**src/rtl/lcd_in_pio.sv**
```systemverilog
// Avalon-MM input PIO for LCD status/data lines: synchronizes, debounces and
// edge-captures in_port, with an irq mask and a level interrupt.
module lcd_in_pio #(
  parameter int WIDTH     = 8,
  parameter int DEBOUNCE  = 4,
  parameter int EDGE_TYPE = 0
) (
  input  logic             clk,
  input  logic             reset_n,
  input  logic [1:0]       address,
  input  logic             chipselect,
  input  logic             read_n,
  input  logic             write_n,
  input  logic [WIDTH-1:0] writedata,
  output logic [WIDTH-1:0] readdata,
  output logic             irq,
  input  logic [WIDTH-1:0] in_port
);

  localparam int CW = (DEBOUNCE > 1) ? $clog2(DEBOUNCE) : 1;
  localparam logic [CW-1:0] CNT_MAX = CW'((DEBOUNCE > 0) ? DEBOUNCE - 1 : 0);

  logic [WIDTH-1:0] sync1_q, sync1_d, sync2_q, sync2_d;
  logic [WIDTH-1:0] stable_q, stable_d;
  logic [WIDTH-1:0] edge_cap_q, edge_cap_d;
  logic [WIDTH-1:0] irq_mask_q, irq_mask_d;
  logic [WIDTH-1:0] readdata_q, readdata_d;
  logic [CW-1:0]    cnt_q [WIDTH];
  logic [CW-1:0]    cnt_d [WIDTH];
  logic [1:0]       prime_cnt_q, prime_cnt_d;
  logic             primed_q, primed_d;
  logic             irq_q, irq_d;
  logic             wr_en, rd_en;
  logic [WIDTH-1:0] changed, edge_det, clear_bits;

  // Next-state logic for synchronizer, debounce, edge capture and bus registers
  always_comb begin
    wr_en       = chipselect & ~write_n;
    rd_en       = chipselect & ~read_n;
    sync1_d     = in_port;
    sync2_d     = sync1_q;
    stable_d    = stable_q;
    primed_d    = primed_q;
    prime_cnt_d = prime_cnt_q;
    for (int i = 0; i < WIDTH; i++) begin
      cnt_d[i] = '0;
    end

    if (!primed_q) begin
      // Third edge after release: adopt the synchronized lines as-is, no edges.
      prime_cnt_d = prime_cnt_q + 2'd1;
      if (prime_cnt_q == 2'd2) begin
        primed_d = 1'b1;
        stable_d = sync2_q;
      end else begin
        primed_d = 1'b0;
      end
    end else begin
      for (int i = 0; i < WIDTH; i++) begin
        if (sync2_q[i] == stable_q[i]) begin
          cnt_d[i] = '0;
        end else if ((DEBOUNCE == 0) || (cnt_q[i] == CNT_MAX)) begin
          stable_d[i] = sync2_q[i];
        end else begin
          cnt_d[i] = cnt_q[i] + CW'(1);
        end
      end
    end

    changed = primed_q ? (stable_d ^ stable_q) : '0;
    case (EDGE_TYPE)
      0:       edge_det = changed & stable_d;
      1:       edge_det = changed & ~stable_d;
      default: edge_det = changed;
    endcase

    // A new edge overrides a simultaneous clear of the same bit.
    clear_bits = (wr_en && (address == 2'd3)) ? writedata : '0;
    edge_cap_d = (edge_cap_q & ~clear_bits) | edge_det;
    irq_mask_d = (wr_en && (address == 2'd2)) ? writedata : irq_mask_q;
    irq_d      = |(edge_cap_q & irq_mask_q);

    readdata_d = readdata_q;
    if (rd_en) begin
      case (address)
        2'd0:    readdata_d = stable_q;
        2'd2:    readdata_d = irq_mask_q;
        2'd3:    readdata_d = edge_cap_q;
        default: readdata_d = '0;
      endcase
    end else begin
      readdata_d = readdata_q;
    end
  end

  // State registers with asynchronous active-low reset
  always_ff @(posedge clk or negedge reset_n) begin
    if (!reset_n) begin
      sync1_q     <= '0;
      sync2_q     <= '0;
      stable_q    <= '0;
      edge_cap_q  <= '0;
      irq_mask_q  <= '0;
      readdata_q  <= '0;
      prime_cnt_q <= 2'd0;
      primed_q    <= 1'b0;
      irq_q       <= 1'b0;
      for (int i = 0; i < WIDTH; i++) begin
        cnt_q[i] <= '0;
      end
    end else begin
      sync1_q     <= sync1_d;
      sync2_q     <= sync2_d;
      stable_q    <= stable_d;
      edge_cap_q  <= edge_cap_d;
      irq_mask_q  <= irq_mask_d;
      readdata_q  <= readdata_d;
      prime_cnt_q <= prime_cnt_d;
      primed_q    <= primed_d;
      irq_q       <= irq_d;
      for (int i = 0; i < WIDTH; i++) begin
        cnt_q[i] <= cnt_d[i];
      end
    end
  end

  assign readdata = readdata_q;
  assign irq      = irq_q;

endmodule
```
**config.mk**
```make
export PLATFORM = ihp-sg13g2
export DESIGN_NAME = lcd_in_pio
export DESIGN_NICKNAME = d
export VERILOG_FILES = /design/src/rtl/lcd_in_pio.sv
export SDC_FILE = /design/constraint.sdc
export NUM_CORES = 1
export LEC_CHECK = 0
export BUFFER_PORTS_ARGS = -buffer_cell sg13g2_buf_4
export CAP_MARGIN = 20
export CORE_ASPECT_RATIO = 1.5
export CORE_UTILIZATION = 47
export CTS_CLUSTER_SIZE = 6
export DETAILED_ROUTE_END_ITERATION = 8
export GPL_ROUTABILITY_DRIVEN = 0
export PLACE_DENSITY = 0.77
export SLEW_MARGIN = 5
export SYNTH_ARGS = -nofsm -noshare
export SYNTH_HDL_FRONTEND = slang
export SYNTH_SLANG_ARGS = --single-unit
```
**constraint.sdc**
```tcl
create_clock -name clk -period 0.91 [get_ports clk]
set_clock_uncertainty 0.1 [all_clocks]
set_input_delay 0 -clock clk [delete_from_list [all_inputs] [get_ports clk]]
set_output_delay 0 -clock clk [all_outputs]
set_load 0.03 [all_outputs]
```
==> results of run 1 <==
final cells by class:
type                            count  area [um^2]  area share (%)
Sequential cell                    68         3340            48.8
Clock buffer                       17          392            5.73
Timing Repair Buffer               93         1250            18.3
Inverter                           25          136            1.99
Clock inverter                     12         65.3           0.954
Multi-Input combinational cell    150         1650            24.2
final timing paths:
check | from | end | slack [ns] | depth (start not counted)
max in group asynchronous | reset_n | readdata[7]$_DFFE_PN0P_ | 0.23 | 4
min reg2reg | sync1_q[1]$_DFF_PN0_ | sync2_q[1]$_DFF_PN0_ | 0.09 | 0
min in group asynchronous | reset_n | sync1_q[3]$_DFF_PN0_ | 0.22 | 3
max | prime_cnt_q[0]$_DFFE_PN0N_ | stable_q[7]$_DFF_PN0_ | -0.02 | 4
min | address[0] | readdata[3]$_DFFE_PN0P_ | -0.18 | 3
max reg2reg | prime_cnt_q[0]$_DFFE_PN0N_ | stable_q[7]$_DFF_PN0_ | -0.02 | 4
metal layers:
layer,GRT usage [%],part of all wire (%),vias up,wire [um]
Metal1,-,-,1118,-
Metal2,18.7,60,909,5040
Metal3,8.44,37,53,3100
Metal4,0.0941,3.6,0,305
Metal5,0,0,-,0
synthesized netlist by cell type (all sizes together):
| library cell | number |
|---|---|
| dfrbpq | 68 |
| inv | 25 |
| mux2 | 24 |
| o21ai | 22 |
| nand2b | 19 |
| nor2 | 17 |
| nor2b | 14 |
| a22oi | 11 |
| xnor2 | 10 |
| nor3 | 9 |
| a21oi | 8 |
| buf | 8 |
| nand3 | 8 |
| nand2 | 2 |
| nand4 | 2 |
| a21o | 1 |
| a221oi | 1 |
| and2 | 1 |
| xor2 | 1 |
logic make-up (layout without fill, tap and decap cells):
group,Yosys count,in the layout,share of synthesized area (%)
compound gates,43,43,8.08
xor+xnor,11,11,3.08
buf+inv,33,147,3.92
flops,68,68,64.3
mux,24,24,8.40
simple gates,72,72,12.3
timing repair:
item	in CTS	in global routing
setup buffers	1	6
endpoints found under the hold margin	58	9
endpoints found under the setup margin	7	15
gates resized for setup	5	9
pin swaps	1	2
where the power goes:
part,switching (mW),internal (mW)
clock network,0.822,1.36
registers,0.426,5.21
logic,0.611,0.901
worst min-delay path, delay by kind of cell:
family | cells | cell delay, ns
simple gates | 1 | 0.08
buf+inv | 1 | 0.09
compound gates | 1 | 0.05
state kept, by name, indices dropped and copies added, names as in the netlist:
signal and cells:
cnt_q 16, edge_cap_q 8, irq 1, irq_mask_q 8, prime_cnt_q 2, primed_q 1
readdata 8, stable_q 8, sync1_q 8, sync2_q 8
through the flow:
step | TNS, ns | cell area, um^2 | cells
6_report | -0.0374 | 6840 | 365
3_3_place_gp | -0.0386 | 5860 | 304
3_5_place_dp | -0.210 | 5860 | 304
4_1_cts | 0 | 6770 | 360
5_1_grt | -0.477 | 6840 | 365
2_1_floorplan | 0 | 5180 | 251
==> impl_metrics.env, run 1 <==
export IMPL_grt_max_degree=17
export IMPL_status="finished with violations"
export IMPL_num_antenna_cells=0
export IMPL_fmax_ghz=1.07
export IMPL_path_max_fanout=4
export IMPL_worst_path_buf_inv=1
export IMPL_fp_dieW_um=121
export IMPL_dpl_worst_slack_ns=-0.0534
export IMPL_startpoint_type="register"
export IMPL_rows=33
export IMPL_grt_pass1_vias=2135
export IMPL_required_ns=1.03
export IMPL_die_area_um2=19800
export IMPL_grt_use_total_pct=6.52
export IMPL_yosysWarnings=1
export IMPL_whs_ns=-0.185
export IMPL_die_h_um=164
export IMPL_setup_slack_ns=-0.0224
export IMPL_boundaryPins=32
export IMPL_post_route_period_util_pct=102
export IMPL_tapCellCount=0
export IMPL_synth_top_cells_by_area="dfrbpq_1 64%, mux2_1 8.4%, o21ai_1 3.9%"
export IMPL_fillCellCount=491
export IMPL_drv_fanout=1
export IMPL_layout_commonest_cell="dfrbpq_1"
export IMPL_drc_errors=0
export IMPL_path_clk_slew_ns=0.03
export IMPL_cts_tree="built"
export IMPL_worst_slew_pin_slew_ns=0.203
export IMPL_htreeDepth=4
export IMPL_final_util_pct=64.2
export IMPL_start_util_pct=48.6
export IMPL_cts_sinks=68
export IMPL_worstSkewPairLatency_ns=0.33
export IMPL_syn_area_um2=5180
export IMPL_clockBufferDepth=2
export IMPL_via_count=2080
export IMPL_setup_violations_final=4
export IMPL_post_drt_wl_per_cell_um=23.1
export IMPL_finalHoldViolCount=9
export IMPL_synth_avg_cell_area_um2=20.7
export IMPL_p_per_area_nw_per_um2=1360
export IMPL_ant_nets=0
export IMPL_crit_chain="nand2b_2 > buf_2 > o21ai_1 > mux2_1"
export IMPL_ir_drop_mv=8.39
export IMPL_violations="negative hold slack, max-fanout violations, negative setup slack"
export IMPL_critPathMaxStageDelay_ns=0.19
export IMPL_synth_largest_area_cell="dfrbpq_1"
export IMPL_hold_buffers=26
export IMPL_syn_nets=274
export IMPL_maxCapViolCount=0
export IMPL_layout_drive_gt1_share_pct=20.0
export IMPL_netlist_instances=251
export IMPL_fin_crit_ns=0.932
export IMPL_fin_total_pwr_mw=9.33
export IMPL_grt_pass1_wl_mm=13.8
export IMPL_ys_seq_elements=68
export IMPL_critical_path_class="reg2reg"
export IMPL_grt_ovfl_total=0
export IMPL_synth_top_area_share_pct=64.3
export IMPL_p_leak_nw=299
export IMPL_first_iter_violations=128
export IMPL_crit_arrival_ns=1.05
export IMPL_drt_wl_total_mm=8.45
export IMPL_dp_hpwl_mm=6.04
export IMPL_vias_per_cell=5.70
export IMPL_final_nets=378
export IMPL_root_buffer="buf_4"
export IMPL_antenna_found_initial=0
export IMPL_crit_family="multiplexers"
export IMPL_numCtsBuffers=17
export IMPL_grt_setup_unrepaired="yes"
export IMPL_coreArea_um2=10700
export IMPL_port_buffers=31
export IMPL_synth_cell_type_count=22
export IMPL_dr_pass1_iters=4
export IMPL_final_cell_mix="62 x dfrbpq_1, 37 x inv_1, 34 x buf_4, 25 x dlygate4sd3_1, 24 x mux2_1"
export IMPL_maxSlewHeadroom_pct=91.9
export IMPL_critical_path_slowest_cell="mux2_1"
export IMPL_syn2layout_area_growth_pct=32.0
export IMPL_crit_path_end_kind="register"
export IMPL_hold_path_class="in2reg"
export IMPL_report_final_slew_viol_count=0
export IMPL_seq_area_frac_synth_pct=64.3
(Power assumes the default switching activity.)
==> run 2, diff against run 1 <==
==> constraint.sdc (replaced) <==
create_clock -name clk -period 0.91 [get_ports clk]
set_clock_uncertainty 0.1 [all_clocks]
set_input_delay 0.0455 -clock clk [delete_from_list [all_inputs] [get_ports clk]]
set_output_delay 0.0455 -clock clk [all_outputs]
set_load 0.1 [all_outputs]
==> run 2 against run 1 <==
Effect of this change:
- the flow still finishes with violations (negative hold slack, max-fanout violations, negative setup slack)
- cell count up 5.2%
- clock-buffer cell count unchanged
- critical endpoint is now readdata[2]$_DFFE_PN0P_
- register-to-register slack about the same
- combinational power up 17%
- via count up 5.4%
- routed wire length up 0.26%
- critical path type is now in2reg
==> impl_metrics.env, run 2 (same netlist as run 1, synthesis figures left out) <==
export IMPL_finalHoldViolCount=2
export IMPL_startpoint_type="input port"
export IMPL_path_clk_slew_ns=0.03
export IMPL_coreArea_um2=10700
export IMPL_grt_pass1_vias=2216
export IMPL_dp_hpwl_mm=5.79
export IMPL_metal4_usage_pct=0.0235
export IMPL_maxCapViolCount=0
export IMPL_dp_cells=312
export IMPL_drv_fanout=1
export IMPL_largest_reg_flops=16
export IMPL_busiest_layer="Metal2"
export IMPL_setup_violations_final=5
export IMPL_start_util_pct=48.6
export IMPL_min_to="irq_mask_q[0]$_DFFE_PN0P_"
export IMPL_crit_path_end_kind="register"
export IMPL_hold_depth=4
export IMPL_fillCellCount=483
export IMPL_ant_nets=0
export IMPL_p_leak_nw=289
export IMPL_port_buffers=31
export IMPL_cts_tree="built"
export IMPL_hold_path_class="in2reg"
export IMPL_dr_pass1_iters=4
export IMPL_post_drt_wl_per_cell_um=22.1
export IMPL_fmax_ghz=1.07
export IMPL_rows=33
export IMPL_layout_commonest_cell="dfrbpq_1"
export IMPL_layout_drive_gt1_share_pct=19.0
export IMPL_crit_chain="buf_4 > dlygate4sd3_1 > and2_1 > buf_2 > a21oi_1 > a22oi_1"
export IMPL_critical_path_slowest_cell="dlygate4sd3_1"
export IMPL_metal2_usage_pct=17.9
export IMPL_first_iter_violations=168
export IMPL_post_route_period_util_pct=102
export IMPL_grt_setup_unrepaired="yes"
export IMPL_critPathMaxStageDelay_ns=0.45
export IMPL_numCtsBuffers=17
export IMPL_r2r_end="stable_q[6]$_DFF_PN0_"
export IMPL_ir_drop_mv=10.4
export IMPL_violations="negative hold slack, max-fanout violations, negative setup slack"
export IMPL_tapCellCount=0
export IMPL_htreeDepth=4
export IMPL_die_area_um2=19800
export IMPL_fin_crit_ns=0.931
export IMPL_grt_use_total_pct=6.41
export IMPL_maxSlewHeadroom_pct=92.4
export IMPL_p_per_area_nw_per_um2=1370
export IMPL_num_antenna_cells=0
export IMPL_worstReg2RegStart="primed_q$_DFF_PN0_"
export IMPL_die_h_um=164
export IMPL_ff2ff_setup_slack_ns=-0.02
export IMPL_syn2layout_area_growth_pct=35.3
export IMPL_cts_sinks=68
export IMPL_report_final_slew_viol_count=0
export IMPL_antenna_found_initial=0
export IMPL_path_max_fanout=5
export IMPL_clockBufferDepth=2
export IMPL_worst_slew_pin_slew_ns=0.191
export IMPL_status="finished with violations"
export IMPL_metal3_usage_pct=8.66
export IMPL_final_cells=384
export IMPL_boundaryPins=32
export IMPL_setup_slack_ns=-0.0208
export IMPL_drc_errors=0
export IMPL_vias_per_cell=5.71
export IMPL_grt_max_degree=17
export IMPL_r2r_cells=4
export IMPL_critical_path_class="in2reg"
export IMPL_via_count=2193
export IMPL_crit_arrival_ns=1.03
export IMPL_worstSkewPairLatency_ns=0.33
export IMPL_drt_wl_total_mm=8.47
export IMPL_top_register="cnt_q"
export IMPL_required_ns=1.01
export IMPL_fin_total_pwr_mw=9.58
export IMPL_final_cell_mix="61 x dfrbpq_1, 37 x inv_1, 35 x buf_1, 32 x buf_4, 30 x dlygate4sd3_1"
export IMPL_fp_dieW_um=121
export IMPL_root_buffer="buf_4"
export IMPL_final_nets=397
export IMPL_whs_ns=-0.0289
export IMPL_hold_start="address[0]"
export IMPL_grt_pass1_wl_mm=13.6
export IMPL_grt_ovfl_total=0
[run 2: cell types whose count changed in the layout (fill, tap and decap cells not counted)]
cell	before	now
dlygate4sd3_1	25	30
buf_1	21	35
nand2b_2	2	1
dfrbpq_1	62	61
dfrbpq_2	6	7
buf_4	34	32
nand2b_1	17	18
buf_2	8	10
[run 2: critical path: cells and delay by family]
kind,cells,cell delay (ns)
buf+inv,3,0.66
simple gates,1,0.16
compound gates,2,0.17
[run 2: worst max-delay path by stage]
stage	from	to	slack (ns)	cells past startpoint
final	address[1]	readdata[2]$_DFFE_PN0P_	-0.02	6
after global routing	primed_q$_DFF_PN0_	stable_q[7]$_DFF_PN0_	-0.06	4
after CTS	primed_q$_DFF_PN0_	stable_q[0]$_DFF_PN0_	-0.006	4
after detailed placement	primed_q$_DFF_PN0_	stable_q[6]$_DFF_PN0_	-0.06	4
after global placement	primed_q$_DFF_PN0_	stable_q[6]$_DFF_PN0_	-0.01	4
after floorplan	prime_cnt_q[0]$_DFFE_PN0N_	stable_q[7]$_DFF_PN0_	0.03	4
[run 2: area by class of cell]
cell class	count	area, um^2	area share [%]
Timing Repair Buffer	112	1430	20.3
Inverter	25	136	1.94
Multi-Input combinational cell	150	1650	23.5
Clock buffer	17	392	5.59
Clock inverter	12	65.3	0.931
Sequential cell	68	3340	47.7
[run 2: routing by layer]
layer | wire length, um | part of all wire [%] | up-vias
Metal5 | 0 | 0 | -
Metal4 | 371 | 4.4 | 0
Metal3 | 3170 | 37 | 56
Metal2 | 4930 | 58 | 975
Metal1 | - | - | 1162
[run 2: repair_timing]
item | CTS | global route
gates resized for setup | 3 | 10
cloned | 0 | 0
hold endpoints to repair | 55 | 7
setup endpoints to repair | 10 | 24
pin swaps | 1 | 1
setup buffers | 3 | 10
hold buffers | 28 | 6
[run 2: where the power goes]
| group | total, mW | switching (mW) | internal (mW) |
|---|---|---|---|
| combinational | 1.76 | 0.845 | 0.911 |
| clock | 2.18 | 0.818 | 1.36 |
| sequential | 5.64 | 0.434 | 5.21 |
| total | 9.58 | 2.10 | 7.48 |
[run 2: metrics by stage]
stage | util (%) | setup slack, ns | instance area, um^2 | setup TNS (ns)
floorplan | - | 0.0273 | 5180 | 0
global placement | 55.5 | -0.0106 | 5920 | -0.0106
detailed placement | 55.5 | -0.0621 | 5920 | -0.377
CTS | 64.5 | -0.00631 | 6870 | -0.00631
global route | 65.8 | -0.0601 | 7010 | -0.627
finish | 65.8 | -0.0208 | 7010 | -0.0698
==> run 3, diff against run 2 <==
--- a/config.mk
+++ b/config.mk
@@ -12,6 +12,7 @@
 export CTS_CLUSTER_SIZE = 6
 export DETAILED_ROUTE_END_ITERATION = 8
 export GPL_ROUTABILITY_DRIVEN = 0
+export HOLD_SLACK_MARGIN = 0.03
 export PLACE_DENSITY = 0.77
 export SLEW_MARGIN = 5
 export SYNTH_ARGS = -nofsm -noshare
==> run 3 against run 2 <==
Effect of this change:
- the run still ends with negative hold slack, max-fanout violations, negative setup slack unresolved
- via count shrank 2.0%
- final area down 1.5%
- non-clock buffer count decreased by 6
- flip-flop and latch count did not move
- global-route usage barely moved
- routed wire length fell by 1.8%
- cell count shrank 1.6%
- sequential share of layout area increased by 0.74 points
- critical endpoint is now stable_q[6]$_DFF_PN0_
- largest cell class unchanged
- highest routed layer unchanged
==> impl_metrics.env, run 3 (same netlist as run 1, synthesis figures left out) <==
export IMPL_startpoint_type="register"
export IMPL_maxSlewHeadroom_pct=92.4
export IMPL_die_h_um=164
export IMPL_hold_buffers=27
export IMPL_min_to="readdata[4]$_DFFE_PN0P_"
export IMPL_final_nets=391
export IMPL_worst_slew_pin_slew_ns=0.191
export IMPL_drt_metal2_wl_mm=5.00
export IMPL_vias_per_cell=5.69
export IMPL_grt_use_total_pct=6.36
export IMPL_maxCapViolCount=0
export IMPL_status="finished with violations"
export IMPL_setup_violations_final=3
export IMPL_die_area_um2=19800
export IMPL_p_seq_share_pct=59.0
export IMPL_fillCellCount=490
export IMPL_p_int_mw=7.46
export IMPL_busiest_layer="Metal2"
export IMPL_drc_errors=0
export IMPL_clockBufferDepth=2
export IMPL_clkPwrFrac_pct=22.8
export IMPL_crit_chain="buf_8 > nand3_1 > o21ai_1 > mux2_1"
export IMPL_violations="negative hold slack, max-fanout violations, negative setup slack"
export IMPL_p_leak_nw=294
export IMPL_syn2layout_area_growth_pct=33.2
export IMPL_placed_cell_area_um2=5920
export IMPL_grt_pass1_wl_mm=13.6
export IMPL_finalHoldViolCount=8
export IMPL_required_ns=1.02
export IMPL_boundaryPins=32
export IMPL_numCtsBuffers=17
export IMPL_r2r_end="stable_q[6]$_DFF_PN0_"
export IMPL_hold_depth=3
export IMPL_stdcell_area_um2=6910
export IMPL_fp_dieW_um=121
export IMPL_fin_total_pwr_mw=9.56
export IMPL_antenna_found_initial=0
export IMPL_dr_pass1_iters=4
export IMPL_metal4_length_um=173
export IMPL_p_per_area_nw_per_um2=1380
export IMPL_r2r_cells=4
export IMPL_first_iter_violations=121
export IMPL_critPathMaxStageDelay_ns=0.24
export IMPL_crit_path_end_kind="register"
export IMPL_rows=33
export IMPL_port_buffers=31
export IMPL_layout_drive_gt1_share_pct=19.3
export IMPL_final_cell_mix="61 x dfrbpq_1, 37 x inv_1, 36 x buf_1, 32 x buf_4, 24 x mux2_1"
export IMPL_critical_path_slowest_cell="dfrbpq_2"
export IMPL_crit_arrival_ns=1.04
export IMPL_num_antenna_cells=0
export IMPL_top_register="cnt_q"
export IMPL_start_util_pct=48.6
export IMPL_layout_commonest_cell="dfrbpq_1"
export IMPL_post_route_period_util_pct=102
export IMPL_metal2_usage_pct=17.8
export IMPL_cts_sinks=68
export IMPL_metal3_usage_pct=8.62
export IMPL_dp_cells=312
export IMPL_path_max_fanout=6
export IMPL_grt_pass1_vias=2215
export IMPL_hold_path_class="in2reg"
export IMPL_report_final_slew_viol_count=0
export IMPL_coreArea_um2=10700
export IMPL_wl_metal3_mm=3.14
export IMPL_worstSkewPairLatency_ns=0.33
export IMPL_post_drt_wl_per_cell_um=22.0
export IMPL_metal4_usage_pct=0.0235
export IMPL_whs_ns=-0.131
export IMPL_grt_setup_unrepaired="yes"
export IMPL_largest_reg_flops=16
export IMPL_dp_hpwl_mm=5.79
export IMPL_ant_nets=0
export IMPL_worstReg2RegStart="primed_q$_DFF_PN0_"
export IMPL_drv_fanout=1
export IMPL_fmax_ghz=1.07
export IMPL_critical_path_class="reg2reg"
export IMPL_grt_ovfl_total=0
export IMPL_root_buffer="buf_4"
export IMPL_htreeDepth=4
export IMPL_ir_drop_mv=16.4
export IMPL_hold_start="address[0]"
export IMPL_fin_crit_ns=0.932
export IMPL_swShare_pct=21.9
export IMPL_setup_slack_ns=-0.0216
export IMPL_p_switching_mw=2.10
export IMPL_combPwrFrac_pct=18.2
export IMPL_ff2ff_setup_slack_ns=-0.02
export IMPL_path_clk_slew_ns=0.03
export IMPL_tapCellCount=0
export IMPL_via_count=2149
export IMPL_drt_wl_total_mm=8.32
export IMPL_final_cells=378
export IMPL_cts_tree="built"
export IMPL_fin_tns_setup_ns=-0.0417
export IMPL_grt_max_degree=17
## run 3: cell types whose count changed in the layout (fill, tap and decap cells not counted)
cell / previous run / this run
buf_1: 35 / 36
dlygate4sd3_1: 30 / 23
## run 3: what timing repair did
| action | CTS | global route |
|---|---|---|
| resized for setup | 3 | 10 |
| hold endpoints to repair | 66 | 10 |
| pin swaps | 1 | 1 |
| endpoints found under the setup margin | 10 | 18 |
| setup buffers | 3 | 11 |
## run 3: layer usage
metal,vias to the layer above,share of wire (%)
Metal1,1151,-
Metal2,959,60
Metal3,39,38
Metal4,0,2.1
Metal5,-,0
## run 3: metrics by stage
step           setup slack (ns)  utilization, %
6_report                -0.0216            64.8
5_1_grt                 -0.0601            64.8
4_1_cts                -0.00631            64.4
3_5_place_dp            -0.0621            55.5
3_3_place_gp            -0.0106            55.5
2_1_floorplan            0.0273               -
## run 3: worst max path at each step
| stage | from | endpoint | slack, ns | cells after the start |
|---|---|---|---|---|
| 2_1_floorplan | prime_cnt_q[0]$_DFFE_PN0N_ | stable_q[7]$_DFF_PN0_ | 0.03 | 4 |
| 3_3_place_gp | primed_q$_DFF_PN0_ | stable_q[6]$_DFF_PN0_ | -0.01 | 4 |
| 3_5_place_dp | primed_q$_DFF_PN0_ | stable_q[6]$_DFF_PN0_ | -0.06 | 4 |
| 4_1_cts | primed_q$_DFF_PN0_ | stable_q[0]$_DFF_PN0_ | -0.006 | 4 |
| 5_1_grt | primed_q$_DFF_PN0_ | stable_q[7]$_DFF_PN0_ | -0.06 | 4 |
| 6_report | primed_q$_DFF_PN0_ | stable_q[6]$_DFF_PN0_ | -0.02 | 4 |
## run 3: final cells by class
| class | count | area, um^2 | area share (%) |
|---|---|---|---|
| multi-input cells | 150 | 1650 | 23.9 |
| inverters | 25 | 136 | 1.97 |
| clock buffers | 17 | 392 | 5.68 |
| repair buffers | 106 | 1320 | 19.1 |
| flip-flops and latches | 68 | 3340 | 48.4 |
| clock inverters | 12 | 65.3 | 0.946 |
## run 3: worst max-delay path, delay by kind of cell (launching register included)
family,cells,cell delay (ns)
flip-flops,1,0.24
multiplexers,1,0.18
AND/OR/NAND/NOR,1,0.12
buffers and inverters,1,0.10
AO/OA/AOI/OAI,1,0.08
## run 3: power groups by stage
stage / clock network [mW] / logic (mW) / registers (mW)
6_report: 2.18 / 1.74 / 5.64
3_5_place_dp: 0 / 1.61 / 5.66
2_1_floorplan: 0 / 0.917 / 5.85
5_1_grt: 2.36 / 1.91 / 5.73
4_1_cts: 2.21 / 1.75 / 5.63
3_3_place_gp: 0 / 1.56 / 5.64
